`src/rtl/result_serializer_if.sv`:
```
// Capture/serial handshake bundle for result_serializer.
// The master drives capture requests and downstream ready; the slave is the serializer itself.
interface result_serializer_if #(
    parameter int unsigned WIDTH = 31
);
    logic             start;
    logic [WIDTH-1:0] dst;
    logic             busy;
    logic             dout;
    logic             dout_valid;
    logic             dout_ready;
    logic             dout_last;

    modport master (
        output start,
        output dst,
        output dout_ready,
        input  busy,
        input  dout,
        input  dout_valid,
        input  dout_last
    );

    modport slave (
        input  start,
        input  dst,
        input  dout_ready,
        output busy,
        output dout,
        output dout_valid,
        output dout_last
    );
endinterface

```
`src/rtl/result_serializer.sv`:
```
// Parallel-to-serial back end: captures WIDTH result columns and shifts them out LSB-first.
// Define RESULT_SERIALIZER_PARITY_EN to append an even-parity bit to every word.
module result_serializer #(
    parameter int unsigned WIDTH = 31
) (
    input logic                clk,
    input logic                rst,
    result_serializer_if.slave bus
);
    localparam int unsigned     CntW    = $clog2(WIDTH);
    localparam logic [CntW-1:0] LastCnt = CntW'(WIDTH - 1);

`ifdef RESULT_SERIALIZER_PARITY_EN
    typedef enum logic [1:0] {StIdle, StShift, StParity} state_e;
`else
    typedef enum logic [0:0] {StIdle, StShift} state_e;
`endif

    state_e           state_q, state_d;
    logic [WIDTH-1:0] sreg_q, sreg_d;
    logic [CntW-1:0]  cnt_q, cnt_d;
    logic             active;
    logic             xfer;
    logic             capture;
    logic             dout_c;
    logic             last_c;
`ifdef RESULT_SERIALIZER_PARITY_EN
    logic             par_q, par_d;
`endif

    assign active = (state_q != StIdle);
    assign xfer   = active & bus.dout_ready;

    always_comb begin
        state_d = state_q;
        sreg_d  = sreg_q;
        cnt_d   = cnt_q;
        capture = 1'b0;
        dout_c  = 1'b0;
        last_c  = 1'b0;
`ifdef RESULT_SERIALIZER_PARITY_EN
        par_d   = par_q;
`endif
        unique case (state_q)
            StIdle: begin
                capture = bus.start;
            end
            StShift: begin
                dout_c = sreg_q[0];
`ifndef RESULT_SERIALIZER_PARITY_EN
                last_c = (cnt_q == LastCnt);
`endif
                if (xfer) begin
                    sreg_d = sreg_q >> 1;
                    cnt_d  = cnt_q + CntW'(1);
                    if (cnt_q == LastCnt) begin
`ifdef RESULT_SERIALIZER_PARITY_EN
                        state_d = StParity;
`else
                        // A start in the final-bit cycle chains the next word with no gap.
                        state_d = StIdle;
                        capture = bus.start;
`endif
                    end
                end
            end
`ifdef RESULT_SERIALIZER_PARITY_EN
            StParity: begin
                dout_c = par_q;
                last_c = 1'b1;
                if (xfer) begin
                    state_d = StIdle;
                    capture = bus.start;
                end
            end
`endif
            default: begin
                state_d = StIdle;
            end
        endcase

        if (capture) begin
            state_d = StShift;
            sreg_d  = bus.dst;
            cnt_d   = '0;
`ifdef RESULT_SERIALIZER_PARITY_EN
            par_d   = ^bus.dst;
`endif
        end
    end

    always_ff @(posedge clk or posedge rst) begin
        if (rst) begin
            state_q <= StIdle;
            sreg_q  <= '0;
            cnt_q   <= '0;
`ifdef RESULT_SERIALIZER_PARITY_EN
            par_q   <= 1'b0;
`endif
        end else begin
            state_q <= state_d;
            sreg_q  <= sreg_d;
            cnt_q   <= cnt_d;
`ifdef RESULT_SERIALIZER_PARITY_EN
            par_q   <= par_d;
`endif
        end
    end

    // Outputs decode registered state only; dst never reaches dout combinationally.
    assign bus.busy       = active;
    assign bus.dout_valid = active;
    assign bus.dout       = dout_c;
    assign bus.dout_last  = last_c;
endmodule
```
`src/flat_wrapper.sv`:
```
// flat-port wrapper written by rule: the top's interface ports become plain ports
module result_serializer_flat 
#(
    parameter int unsigned WIDTH = 31
)
  (clk, rst, bus_start, bus_dst, bus_dout_ready, bus_busy, bus_dout, bus_dout_valid, bus_dout_last);
  result_serializer_if #(.WIDTH(WIDTH)) bus_i ();
  input logic clk;
  input logic rst;
  input wire logic [$bits(bus_i.start)-1:0] bus_start;
  input wire logic [$bits(bus_i.dst)-1:0] bus_dst;
  input wire logic [$bits(bus_i.dout_ready)-1:0] bus_dout_ready;
  output wire logic [$bits(bus_i.busy)-1:0] bus_busy;
  output wire logic [$bits(bus_i.dout)-1:0] bus_dout;
  output wire logic [$bits(bus_i.dout_valid)-1:0] bus_dout_valid;
  output wire logic [$bits(bus_i.dout_last)-1:0] bus_dout_last;
  assign bus_i.start = bus_start;
  assign bus_i.dst = bus_dst;
  assign bus_i.dout_ready = bus_dout_ready;
  assign bus_busy = bus_i.busy;
  assign bus_dout = bus_i.dout;
  assign bus_dout_valid = bus_i.dout_valid;
  assign bus_dout_last = bus_i.dout_last;
  result_serializer #(.WIDTH(WIDTH)) u_core (.clk(clk), .rst(rst), .bus(bus_i));
endmodule
```
`config.mk`:
```
export PLATFORM = asap7
export DESIGN_NAME = result_serializer_flat
export DESIGN_NICKNAME = d
export VERILOG_FILES = /design/src/rtl/result_serializer_if.sv /design/src/rtl/result_serializer.sv /design/src/flat_wrapper.sv
export SDC_FILE = /design/constraint.sdc
export NUM_CORES = 1
export LEC_CHECK = 0
export ABC_CLOCK_PERIOD_IN_PS = 490
export BUFFER_PORTS_ARGS = -buffer_cell BUFx2_ASAP7_75t_R
export CAP_MARGIN = 5
export CORE_MARGIN = 1.5
export CORE_UTILIZATION = 23
export CORNER = BC
export CTS_CLUSTER_SIZE = 12
export DETAILED_ROUTE_END_ITERATION = 12
export HOLD_SLACK_MARGIN = 12.0
export SLEW_MARGIN = 20
export SYNTH_ARGS = -nofsm -noshare
export SYNTH_HDL_FRONTEND = slang
export SYNTH_SLANG_ARGS = --single-unit
```
`constraint.sdc`:
```
# times in ps, capacitances in fF
create_clock -name clk -period 490 [get_ports clk]
set_input_delay 49 -clock clk [delete_from_list [all_inputs] [get_ports clk]]
set_output_delay 49 -clock clk [all_outputs]
set_load 2 [all_outputs]
```
==> results of run 1 <==
==> synth_stat cells <==
library cell	count
AND2x2_ASAP7_75t_R	9
AND3x1_ASAP7_75t_R	3
AND3x2_ASAP7_75t_R	1
AND4x1_ASAP7_75t_R	20
AND4x2_ASAP7_75t_R	2
AND5x1_ASAP7_75t_R	1
AO21x1_ASAP7_75t_R	4
AO221x2_ASAP7_75t_R	8
AO22x2_ASAP7_75t_R	1
AO31x2_ASAP7_75t_R	2
AOI221x1_ASAP7_75t_R	22
BUFx2_ASAP7_75t_R	10
BUFx3_ASAP7_75t_R	3
BUFx6f_ASAP7_75t_R	4
DFFASRHQNx1_ASAP7_75t_R	37
INVx1_ASAP7_75t_R	18
NAND2x1_ASAP7_75t_R	3
NAND2x2_ASAP7_75t_R	1
NOR2x1_ASAP7_75t_R	25
OA211x2_ASAP7_75t_R	1
OA21x2_ASAP7_75t_R	1
OAI21x1_ASAP7_75t_R	1
OR2x2_ASAP7_75t_R	1
OR4x2_ASAP7_75t_R	1
OR5x1_ASAP7_75t_R	3
TIEHIx1_ASAP7_75t_R	1
==> through the flow <==
stage,std cells,cell area [sq um],hold slack [ps]
detailed placement,322,35.36,42.98
CTS,330,36.20,18.83
floorplan,219,31.77,40.18
finish,330,36.20,19.18
global placement,322,35.36,41.78
global route,330,36.20,17.87
==> registers in the layout, summed over array words and instances, names as in the netlist <==
| signal | flops |
|---|---|
| u_core.sreg_q | 31 |
| u_core.cnt_q | 5 |
| u_core.bus.busy | 1 |
==> layout make-up <==
| class | instances | area (sq um) | share of cell area |
|---|---|---|---|
| multi-input combinational | 110 | 13.76 | 0.3802 |
| timing repair buffer | 38 | 2.770 | 0.07652 |
| clock buffer | 6 | 0.6853 | 0.01893 |
| clock inverter | 2 | 0.1604 | 0.004430 |
| inverter | 18 | 0.7873 | 0.02175 |
| tie | 37 | 1.618 | 0.04470 |
| sequential | 37 | 14.03 | 0.3874 |
| tap | 82 | 2.391 | 0.06605 |
==> kinds of logic (layout without fill, tap and decap cells) <==
group	count (synthesis)	in the layout	synth area share
AOI/OAI and AO/OA	40	40	0.2342
buffers and inverters	35	64	0.07822
other	1	37	0.001449
DFF	37	37	0.4645
and+or+nand+nor	70	70	0.2216
==> metal layers <==
layer  GRT usage  wire (microns)  up-vias
M6             0               0        0
M5       0.01344              35        0
M3       0.06502             280      110
M7             0               0        -
M4       0.01521              50       26
M2       0.08741             266     1170
M1             -               -      769
==> worst max-delay path, cell delays in order (launching register included) <==
cell and delay (ps):
DFFASRHQNx1_ASAP7_75t_R 52, OR2x2_ASAP7_75t_R 24, OR5x1_ASAP7_75t_R 82, NAND2x2_ASAP7_75t_R 77, AO221x2_ASAP7_75t_R 39
==> cell usage in the layout, fill, tap and decap left out, types with 2 or more instances in the layout <==
| cell type | netlist | final |
|---|---|---|
| NOR2x1_ASAP7_75t_R | 25 | 25 |
| AND3x1_ASAP7_75t_R | 3 | 3 |
| AND4x2_ASAP7_75t_R | 2 | 2 |
| INVx1_ASAP7_75t_R | 18 | 18 |
| AO21x1_ASAP7_75t_R | 4 | 4 |
| BUFx2_ASAP7_75t_R | 10 | 38 |
| TIEHIx1_ASAP7_75t_R | 1 | 37 |
| AND2x2_ASAP7_75t_R | 9 | 9 |
| NAND2x1_ASAP7_75t_R | 3 | 3 |
| BUFx4_ASAP7_75t_R | 0 | 5 |
| OR5x1_ASAP7_75t_R | 3 | 3 |
| AND4x1_ASAP7_75t_R | 20 | 20 |
| AOI221x1_ASAP7_75t_R | 22 | 22 |
| DFFASRHQNx1_ASAP7_75t_R | 37 | 37 |
| AO221x2_ASAP7_75t_R | 8 | 8 |
| AO31x2_ASAP7_75t_R | 2 | 2 |
==> where the power goes <==
| part | leakage, nW | internal, mW | switching [mW] |
|---|---|---|---|
| clock | 0.647 | 0.0359 | 0.0408 |
| sequential | 4.48 | 0.186 | 0.0369 |
| combinational | 9.50 | 0.0750 | 0.0748 |
| total | 14.6 | 0.297 | 0.152 |
==> worst paths after layout <==
kind,end,cells after the start
hold reg to reg,u_core.sreg_q[9],1
setup / recovery,u_core.sreg_q[14],4
max in group asynchronous,u_core.sreg_q[4],2
min in group asynchronous,u_core.sreg_q[16],2
hold / removal,u_core.sreg_q[30],2
setup reg to reg,u_core.sreg_q[14],4
==> summary.log, run 1 <==
INFO  outcome        run_status=completed
INFO  yosys          synth_seq_area_share=0.4645
INFO  sta            finalHoldViolations=0
INFO  power_and_ir_drop total_power=0.4499mW
INFO  cts            clkSinkCount=37
INFO  worst_setup_path required_time_of_the_critical_path=519ps
INFO  yosys          yosys.area.top_type=DFFASRHQNx1_ASAP7_75t_R
INFO  worst_setup_path critPathLaunch=u_core.cnt_q[2]
INFO  floorplanning  floorplan.initialDensity=0.2394
INFO  cts            insertion_delay=42ps
INFO  yosys          synth.avg_cell_area=0.1650squm
INFO  floorplanning  floorplan.die.height=14.46microns
INFO  yosys          synth_top_area_frac=0.4645
INFO  power_and_ir_drop vdd_ir_drop_max=0.001884V
INFO  sta            finClkSkew=2.969ps
INFO  layout         diodes=0
INFO  yosys          synth-seq-cells=37
INFO  sta            grt_setup_unrepaired=no
INFO  min_path       hold_crit_class=in -> reg
INFO  sta            final_min_period_over_clock_period=0.6209
INFO  yosys          count_of_mapped_cells_out_of_synthesis=183
INFO  layout         area_growth_from_synthesis_to_layout=19.89%
INFO  yosys          post_synth_main_area_contributors=DFFASRHQNx1_ASAP7_75t_R, AOI221x1_ASAP7_75t_R, NOR2x1_ASAP7_75t_R
INFO  sta            report.final.slew_viol_count=0
INFO  sta            worst_slew_margin_relative_to_its_limit=0.2708
INFO  global_routing grt_start_max_net_pins=55
INFO  sta            setup_ws=185.8ps
INFO  cts            cts.reportedPaths.clkPinSlew=18ps
INFO  detailed_routing first_iter_violations=106
INFO  cts            htree_levels=2
INFO  cts            postCtsSetupRepairBufs=0
INFO  global_routing track_usage=0.03670
INFO  worst_setup_path cp_data_arrival_time=333ps
INFO  worst_setup_path crit_path_end_kind=flop
INFO  worst_setup_path r2r_slack=186ps
INFO  worst_setup_path timing.setup.critical_path_class=reg -> reg
INFO  detailed_routing drcViolationCount=0
INFO  floorplanning  pin_count=39
INFO  sta            max_freq=3.287GHz
INFO  layout         finish.utilization=0.2870
INFO  layout         final_nets=282
INFO  sta            final.min_clock_period=304.2ps
INFO  cts            cts_tree=built
INFO  yosys          synth.cell_area=30.20squm
INFO  place          detailedPlace.worstSlack=176.6ps
INFO  worst_setup_path critical_path.reg2reg.startpoint=u_core.cnt_q[2]
INFO  detailed_routing final_wl=631microns
INFO  sta            setup-violations-final=0
INFO  cts            total_clock_buffers_created_by_cts=5
INFO  detailed_routing drt-pass1-iter-count=3
INFO  min_path       min-delay-start=bus_dst[30]
INFO  global_routing grt_pass1_wl=1.010mm
INFO  detailed_routing detailroute.via_count=2075
INFO  detailed_routing drt-vias-per-instance=6.288
INFO  global_routing grt_pass1_vias=1971
INFO  global_routing globalRoute.totalOverflow=0
INFO  layout         fill_cell_count=571
INFO  cts            cts-resized-gates=0
INFO  power_and_ir_drop cellLeakagePower=14.63nW
INFO  yosys          synthDistinctLibCells=26
INFO  floorplanning  dieArea=209.0squm
INFO  sta            setup_total_negative_slack=0ps
INFO  power_and_ir_drop powerDensity=12430mW/mm^2
INFO  sta            worstMarginPinSlew=233.3ps
INFO  place          portBuffers=38
INFO  layout         final_layout_size_suffix_gt1_frac=0.2984
INFO  floorplanning  placeableCoreArea=126.1squm
INFO  worst_setup_path worst-path-max-fanout=31
INFO  place          dpl.hpwl=450.2microns
INFO  detailed_routing route.detailed.wl_per_inst=1.912microns
INFO  place          gpl.final_weighted_congestion=0.5112
INFO  cts            clock_path_buffers=2
INFO  yosys          yosys_warnings=1
INFO  cts            cts.root.buffer_cell=BUFx4_ASAP7_75t_R
INFO  cts            cts.hold.buffers_added=0
INFO  detailed_routing ant_nets=0
INFO  floorplanning  die_width=14.46microns
INFO  floorplanning  placement_rows=41
INFO  job            maxCapViolations=0
INFO  worst_setup_path critPathLaunchType=flop
No activity file was read; power rests on OpenSTA's default activity.
==> inputs of run 2 (changes only) <==
- ABC_CLOCK_PERIOD_IN_PS: 490 -> 299
- clock period: 490 -> 299 ps (I/O delays scaled with it)
==> run 2 against run 1 <==
Against the previous run: critical endpoint is now u_core.sreg_q[6]; critical path type unchanged; first-iteration DRC count down 37%; clock skew down 0.78 ps; hold slack worse by 8.7 ps; power up 64%; maximum frequency up 26%; highest routed layer unchanged; wire length up 0.63%; combinational power up 70%; count of clock-buffer cells in the layout down 1.
==> summary.log, run 2 (synthesis results as in run 1) <==
INFO  outcome        run_status=completed
INFO  power_and_ir_drop powerDensity=18970mW/mm^2 [+53%]
INFO  sta            finalHoldViolations=0 [unchanged]
INFO  power_and_ir_drop cellLeakagePower=16.49nW [+13%]
INFO  sta            final.min_clock_period=241.9ps [-62.31 ps]
INFO  sta            final_min_period_over_clock_period=0.8091 [+0.1882]
INFO  cts            insertion_delay=42ps [about the same]
INFO  place          dpl.hpwl=444.2microns [-1.3%]
INFO  worst_setup_path timing.setup.critical_path_class=reg -> reg
INFO  global_routing globalRoute.totalOverflow=0 [unchanged]
INFO  sta            finClkSkew=2.187ps [-0.7822 ps]
INFO  place          placed_cells_incl_taps=326 [+1.2%]
INFO  worst_setup_path r2r_slack=57ps [-129 ps]
INFO  layout         fill_cell_count=593 [+3.9%]
INFO  layout         final_layout_size_suffix_gt1_frac=0.3895 [+0.09109]
INFO  worst_setup_path crit_chain=NAND2x1 -> OA21x2 -> BUFx6f -> NOR2x1 -> AOI221x1
INFO  worst_setup_path crit_path_max_incr_delay=58ps [-24 ps]
INFO  layout         largest_register_by_flop_count=u_core.sreg_q
INFO  sta            report.final.slew_viol_count=0 [unchanged]
INFO  global_routing grt_start_max_net_pins=38 [-31%]
INFO  layout         layout.cells.most_common=BUFx2_ASAP7_75t_R
INFO  detailed_routing drt-vias-per-instance=6.054 [-3.7%]
INFO  detailed_routing first_iter_violations=67 [-37%]
INFO  sta            max_freq=4.134GHz [+26%]
INFO  cts            clock_path_buffers=2 [unchanged]
INFO  sta            setup-violations-final=0 [unchanged]
INFO  sta            setup_ws=57.08ps [-128.7 ps]
INFO  detailed_routing detailroute.via_count=2222 [+7.1%]
INFO  detailed_routing drt-pass1-iter-count=4 [+1]
INFO  cts            total_clock_buffers_created_by_cts=5 [unchanged]
INFO  global_routing grt_pass1_wl=1.029mm [+1.9%]
INFO  cts            cts.hold.buffers_added=33 [+33]
INFO  place          gpl.final_weighted_congestion=0.5218 [+2.1%]
INFO  layout         final_cell_mix=BUFx2_ASAP7_75t_R, DFFASRHQNx1_ASAP7_75t_R, TIEHIx1_ASAP7_75t_R
INFO  detailed_routing drcViolationCount=0 [unchanged]
INFO  cts            clkSinkCount=37 [unchanged]
INFO  floorplanning  pin_count=39 [unchanged]
INFO  power_and_ir_drop vdd_ir_drop_max=0.003091V [+64%]
INFO  floorplanning  die_width=14.46microns [unchanged]
INFO  cts            cts_tree=built
INFO  min_path       hold_crit_class=in -> async
INFO  layout         final_cell_count_no_fill=367 [+11%]
INFO  worst_setup_path critPathLaunchType=flop
INFO  detailed_routing ant_nets=0 [unchanged]
INFO  detailed_routing route.detailed.wl_per_inst=1.730microns [-9.5%]
INFO  layout         area_growth_from_synthesis_to_layout=28.97%
INFO  floorplanning  placement_rows=41 [unchanged]
INFO  cts            postCtsSetupRepairBufs=0 [unchanged]
INFO  layout         diodes=0 [unchanged]
INFO  sta            worst_slew_margin_relative_to_its_limit=0.6438 [+0.3730]
INFO  cts            cts.root.buffer_cell=BUFx4_ASAP7_75t_R
INFO  global_routing track_usage=0.03703 [+0.0003355]
INFO  cts            htree_levels=2 [unchanged]
INFO  sta            fin_hold_ws=10.49ps [-8.689 ps]
INFO  job            maxCapViolations=0 [unchanged]
INFO  global_routing grt_pass1_vias=2114 [+7.3%]
INFO  detailed_routing final_wl=635microns [+0.63%]
INFO  place          detailedPlace.worstSlack=74.45ps [-102.1 ps]
INFO  place          portBuffers=38 [unchanged]
INFO  worst_setup_path worst_path_max_delay_cell=DFFASRHQNx1_ASAP7_75t_R
INFO  floorplanning  floorplan.die.height=14.46microns [unchanged]
INFO  worst_setup_path worst-path-max-fanout=29 [-6.5%]
INFO  layout         final_nets=319 [+13%]
INFO  sta            grt_setup_unrepaired=no
INFO  cts            cts-resized-gates=0 [unchanged]
INFO  worst_setup_path required_time_of_the_critical_path=327ps [-193 ps]
INFO  cts            cts.reportedPaths.clkPinSlew=19ps [about the same]
INFO  worst_setup_path crit_buf_inv=1 [+1]
INFO  layout         number_of_flip_flops_in_the_largest_register=31 [unchanged]
INFO  floorplanning  dieArea=209.0squm [unchanged]
INFO  worst_setup_path cp_data_arrival_time=270ps [-64 ps]
INFO  worst_setup_path crit_family=compound AO/OA/AOI/OAI gates
INFO  worst_setup_path crit_path_end_kind=flop
INFO  sta            worstMarginPinSlew=114.0ps [-119.3 ps]
INFO  floorplanning  placeableCoreArea=126.1squm [unchanged]
INFO  sta            setup_total_negative_slack=0ps [unchanged]
INFO  floorplanning  floorplan.initialDensity=0.2394 [unchanged]
[run 2: cell count changes in the layout (fill, tap and decap cells not counted), sizes merged]
cell	delta
BUF	+36
INV	+1
[run 2: path summary, 6_finish.rpt]
kind,start,endpoint,depth (start not counted)
max in group asynchronous,rst,u_core.sreg_q[2],3
max reg2reg,u_core.bus.busy,u_core.sreg_q[6],5
min in group clk,bus_dst[20],u_core.sreg_q[20],4
max,u_core.bus.busy,u_core.sreg_q[6],5
min,rst,u_core.sreg_q[16],3
min reg2reg,u_core.sreg_q[9],u_core.sreg_q[9],1
[run 2: area by class of cell]
type                            instances  area (sq um)  share of cell area
Sequential cell                        37         14.03              0.3602
Multi-Input combinational cell        110         13.76              0.3534
Timing Repair Buffer                   75         5.584              0.1434
Tap cell                               82         2.391             0.06140
Tie cell                               37         1.618             0.04156
Inverter                               18        0.7873             0.02022
Clock buffer                            5        0.5103             0.01310
Clock inverter                          3        0.2624            0.006739
[run 2: metrics by stage]
stage | util | power (mW) | cell area [sq um]
floorplan | - | 0.5796 | 31.77
global placement | 0.2836 | 0.6137 | 35.76
detailed placement | 0.2836 | 0.6149 | 35.76
CTS | 0.3088 | 0.7415 | 38.94
global route | 0.3088 | 0.7657 | 38.94
finish | 0.3088 | 0.7388 | 38.94
[run 2: report_power, final]
group | internal (mW) | total [mW] | leakage, nW | switching, mW
logic | 0.130 | 0.255 | 11.4 | 0.125
clock network | 0.0469 | 0.119 | 0.576 | 0.0724
registers | 0.305 | 0.365 | 4.48 | 0.0601
total | 0.482 | 0.739 | 16.5 | 0.257
[run 2: worst reg2reg max path: stages, from the launching register on]
cell	delay [ps]
DFFASRHQNx1_ASAP7_75t_R	58
NAND2x1_ASAP7_75t_R	32
OA21x2_ASAP7_75t_R	48
BUFx6f_ASAP7_75t_R	47
NOR2x1_ASAP7_75t_R	30
AOI221x1_ASAP7_75t_R	14
[run 2: per-layer routing]
layer | part of all wire | GRT usage | up-vias | wire [microns]
M7 | 0 | 0 | - | 0
M5 | 0.050 | 0.01286 | 0 | 32
M3 | 0.45 | 0.06848 | 118 | 283
M1 | - | - | 843 | -
M6 | 0 | 0 | 0 | 0
M4 | 0.071 | 0.01202 | 28 | 45
M2 | 0.43 | 0.08851 | 1233 | 273
==> inputs of run 3 (changes only) <==
- ABC_AREA: not set -> 1
- ABC_CLOCK_PERIOD_IN_PS: 299 -> 220
- clock period: 299 -> 220 ps (I/O delays scaled with it)
==> run 3 against run 2 <==
Against the previous run: synthesized cell count is 23% higher; critical path depth stayed put; register-to-register slack worse by 37 ps; die area is 5.6% higher; sequential power is 19% higher; maximum frequency is 21% higher; first-iteration DRC count is 27% lower; power is 37% higher; clock skew is 0.23 ps higher; hold slack better by 5.3 ps; non-clock buffer count is 39 higher; critical path type unchanged; highest routed layer unchanged.
==> summary.log, run 3 <==
INFO  worst_setup_path cp_data_arrival_time=227ps [-42 ps]
INFO  layout         number_of_flip_flops_in_the_largest_register=31 [unchanged]
INFO  cts            total_clock_buffers_created_by_cts=5 [unchanged]
INFO  floorplanning  placement_rows=43 [+4.9%]
INFO  sta            report.final.slew_viol_count=0 [unchanged]
INFO  yosys          synth.avg_cell_area=0.1437squm [-13%]
INFO  yosys          postSynth.asyncResetShare=1.000 [unchanged]
INFO  worst_setup_path timing.setup.critical_path_class=reg -> reg
INFO  sta            final_min_period_over_clock_period=0.9103 [+0.1013]
INFO  detailed_routing detailroute.via_count=2382 [+7.2%]
INFO  detailed_routing drcViolationCount=0 [unchanged]
INFO  yosys          yosys_warnings=1 [unchanged]
INFO  yosys          yosys.area.top_type=DFFASRHQNx1_ASAP7_75t_R
INFO  power_and_ir_drop vdd_ir_drop_max=0.003393V [+9.7%]
INFO  layout         final_nets=405 [+27%]
INFO  cts            cts.root.buffer_cell=BUFx4_ASAP7_75t_R
INFO  detailed_routing ant_nets=0 [unchanged]
INFO  cts            insertion_delay=41ps [about the same]
INFO  power_and_ir_drop total_power=1.013mW [+37%]
INFO  yosys          synth-seq-cells=37 [unchanged]
INFO  layout         area_growth_from_synthesis_to_layout=37.89%
INFO  sta            worst_slew_margin_relative_to_its_limit=0.7225 [+0.07872]
INFO  global_routing track_usage=0.03689 [-0.0001416]
INFO  cts            cts-resized-gates=0 [unchanged]
INFO  yosys          synth.cell_area=32.32squm [+7.1%]
INFO  power_and_ir_drop cellLeakagePower=21.79nW [+32%]
INFO  floorplanning  pin_count=39 [unchanged]
INFO  sta            max_freq=4.993GHz [+21%]
INFO  floorplanning  die_width=14.85microns [+2.7%]
INFO  cts            cts.reportedPaths.clkPinSlew=17ps [-2 ps]
INFO  detailed_routing final_wl=648microns [+2.0%]
INFO  outcome        run_status=completed
INFO  place          gpl.final_weighted_congestion=0.5318 [+1.9%]
INFO  layout         final_layout_size_suffix_gt1_frac=0.3720 [-0.01751]
INFO  global_routing globalRoute.totalOverflow=0 [unchanged]
INFO  sta            setup_total_negative_slack=0ps [unchanged]
INFO  global_routing grt_start_max_net_pins=38 [unchanged]
INFO  yosys          synth_ff_type=DFFASRHQNx1_ASAP7_75t_R
INFO  floorplanning  floorplan.initialDensity=0.2354 [-0.003966]
INFO  min_path       hold_crit_class=in -> reg
INFO  global_routing grt_pass1_wl=1.081mm [+5.1%]
INFO  sta            setup-violations-final=0 [unchanged]
INFO  floorplanning  floorplan.die.height=14.85microns [+2.7%]
INFO  worst_setup_path worst-path-max-fanout=18 [-38%]
INFO  layout         largest_register_by_flop_count=u_core.sreg_q
INFO  cts            clock_path_buffers=2 [unchanged]
INFO  sta            finClkSkew=2.416ps [+0.2289 ps]
INFO  cts            htree_levels=2 [unchanged]
INFO  yosys          synth_top_area_frac=0.4339 [-0.03059]
INFO  yosys          synth_seq_area_share=0.4339 [-0.03059]
INFO  yosys          synth_top_cells_by_count=OAI21x1_ASAP7_75t_R, DFFASRHQNx1_ASAP7_75t_R, NOR2x1_ASAP7_75t_R
INFO  yosys          synthDistinctLibCells=27 [+3.8%]
INFO  global_routing grt_pass1_vias=2334 [+10%]
INFO  sta            grt_setup_unrepaired=no
INFO  yosys          post_synth_main_area_contributors=DFFASRHQNx1_ASAP7_75t_R, OAI21x1_ASAP7_75t_R, NOR2x1_ASAP7_75t_R
INFO  place          dpl.hpwl=477.8microns [+7.6%]
INFO  floorplanning  dieArea=220.6squm [+5.6%]
INFO  worst_setup_path required_time_of_the_critical_path=247ps [-80 ps]
INFO  sta            final.min_clock_period=200.3ps [-41.64 ps]
INFO  detailed_routing route.detailed.wl_per_inst=1.418microns [-18%]
INFO  worst_setup_path crit_path_end_kind=flop
INFO  detailed_routing drt-pass1-iter-count=4 [unchanged]
INFO  yosys          synth.most_common_cell=OAI21x1_ASAP7_75t_R
INFO  sta            worstMarginPinSlew=88.81ps [-25.19 ps]
INFO  job            maxCapViolations=0 [unchanged]
INFO  cts            cts_tree=built
INFO  detailed_routing first_iter_violations=49 [-27%]
INFO  layout         final_cell_mix=BUFx2_ASAP7_75t_R, OAI21x1_ASAP7_75t_R, DFFASRHQNx1_ASAP7_75t_R, TIEHIx1_ASAP7_75t_R, NOR2x1_ASAP7_75t_R
INFO  floorplanning  placeableCoreArea=137.3squm [+8.9%]
INFO  layout         layout.cells.most_common=BUFx2_ASAP7_75t_R
INFO  layout         diodes=0 [unchanged]
INFO  sta            finalHoldViolations=0 [unchanged]
INFO  yosys          count_of_mapped_cells_out_of_synthesis=225 [+23%]
INFO  cts            clkSinkCount=37 [unchanged]
INFO  worst_setup_path critPathLaunchType=flop
INFO  place          portBuffers=38 [unchanged]
INFO  detailed_routing drt-vias-per-instance=5.212 [-14%]
INFO  power_and_ir_drop powerDensity=22720mW/mm^2 [+20%]
-- run 3: per-stage QoR --
stage / hold WS [ps] / util / cell area, sq um / std cells / setup slack [ps]
final: 15.82 / 0.3246 / 44.57 / 457 / 19.73
after global routing: 15.04 / 0.3246 / 44.57 / 457 / 15.48
after CTS: 15.61 / 0.3246 / 44.57 / 457 / 20.59
after detailed placement: 36.87 / 0.2843 / 39.03 / 383 / 23.79
after global placement: 36.91 / 0.2843 / 39.03 / 383 / 24.62
after floorplan: 23.16 / - / 33.90 / 261 / 35.97
-- run 3: kinds of logic (layout without fill, tap and decap cells) --
kind of cell | after synthesis | after routing | share of synthesized area
AND/OR/NAND/NOR | 74 | 74 | 0.2273
AO/OA/AOI/OAI | 69 | 69 | 0.2476
buffers and inverters | 43 | 153 | 0.08480
flip-flops | 37 | 37 | 0.4339
other | 1 | 37 | 0.001353
XOR/XNOR | 1 | 1 | 0.004962
-- run 3: power by group --
part           internal, mW  leakage (nW)  total, mW  switching [mW]
sequential            0.366          3.97      0.435          0.0689
combinational         0.180          17.3      0.422           0.243
clock                0.0719         0.511      0.155          0.0831
-- run 3: layout make-up --
type	count	area, sq um
clock buffers	8	0.7290
fillers	699	92.73
inverters	31	1.429
multi-input cells	144	15.51
flip-flops and latches	37	14.03
well taps	86	2.508
tie cells	37	1.618
repair buffers	114	8.748
-- run 3: routing by layer --
| layer | share of wire | routed length [microns] | vias to the layer above | track usage |
|---|---|---|---|---|
| M7 | 0 | 0 | - | 0 |
| M6 | 0 | 0 | 0 | 0 |
| M5 | 0.045 | 29 | 0 | 0.01419 |
| M4 | 0.063 | 41 | 22 | 0.01264 |
| M3 | 0.47 | 307 | 78 | 0.06817 |
| M2 | 0.42 | 270 | 1319 | 0.08568 |
| M1 | - | - | 963 | - |
-- run 3: critical path, stage by stage (launching register included) --
cell and delay, ps:
DFFASRHQNx1_ASAP7_75t_R 57, NOR2x1_ASAP7_75t_R 19, AOI21x1_ASAP7_75t_R 25, BUFx3_ASAP7_75t_R 39, NAND2x2_ASAP7_75t_R 24, OAI21x1_ASAP7_75t_R 14
-- run 3: final timing paths --
kind | start | endpoint | slack (ps) | cells after the start
min in group asynchronous | rst | u_core.sreg_q[19] | 18 | 4
min | bus_dst[30] | u_core.sreg_q[30] | 16 | 4
max in group asynchronous | rst | u_core.sreg_q[13] | 179 | 4
min reg2reg | u_core.sreg_q[19] | u_core.sreg_q[18] | 38 | 1
max reg2reg | u_core.bus.busy | u_core.sreg_q[17] | 20 | 5
max | u_core.bus.busy | u_core.sreg_q[17] | 20 | 5
-- run 3: what timing repair did --
action,in CTS,in global routing
hold endpoints to repair,69,0
hold buffers,66,0
setup buffers,0,0
endpoints found under the setup margin,0,0
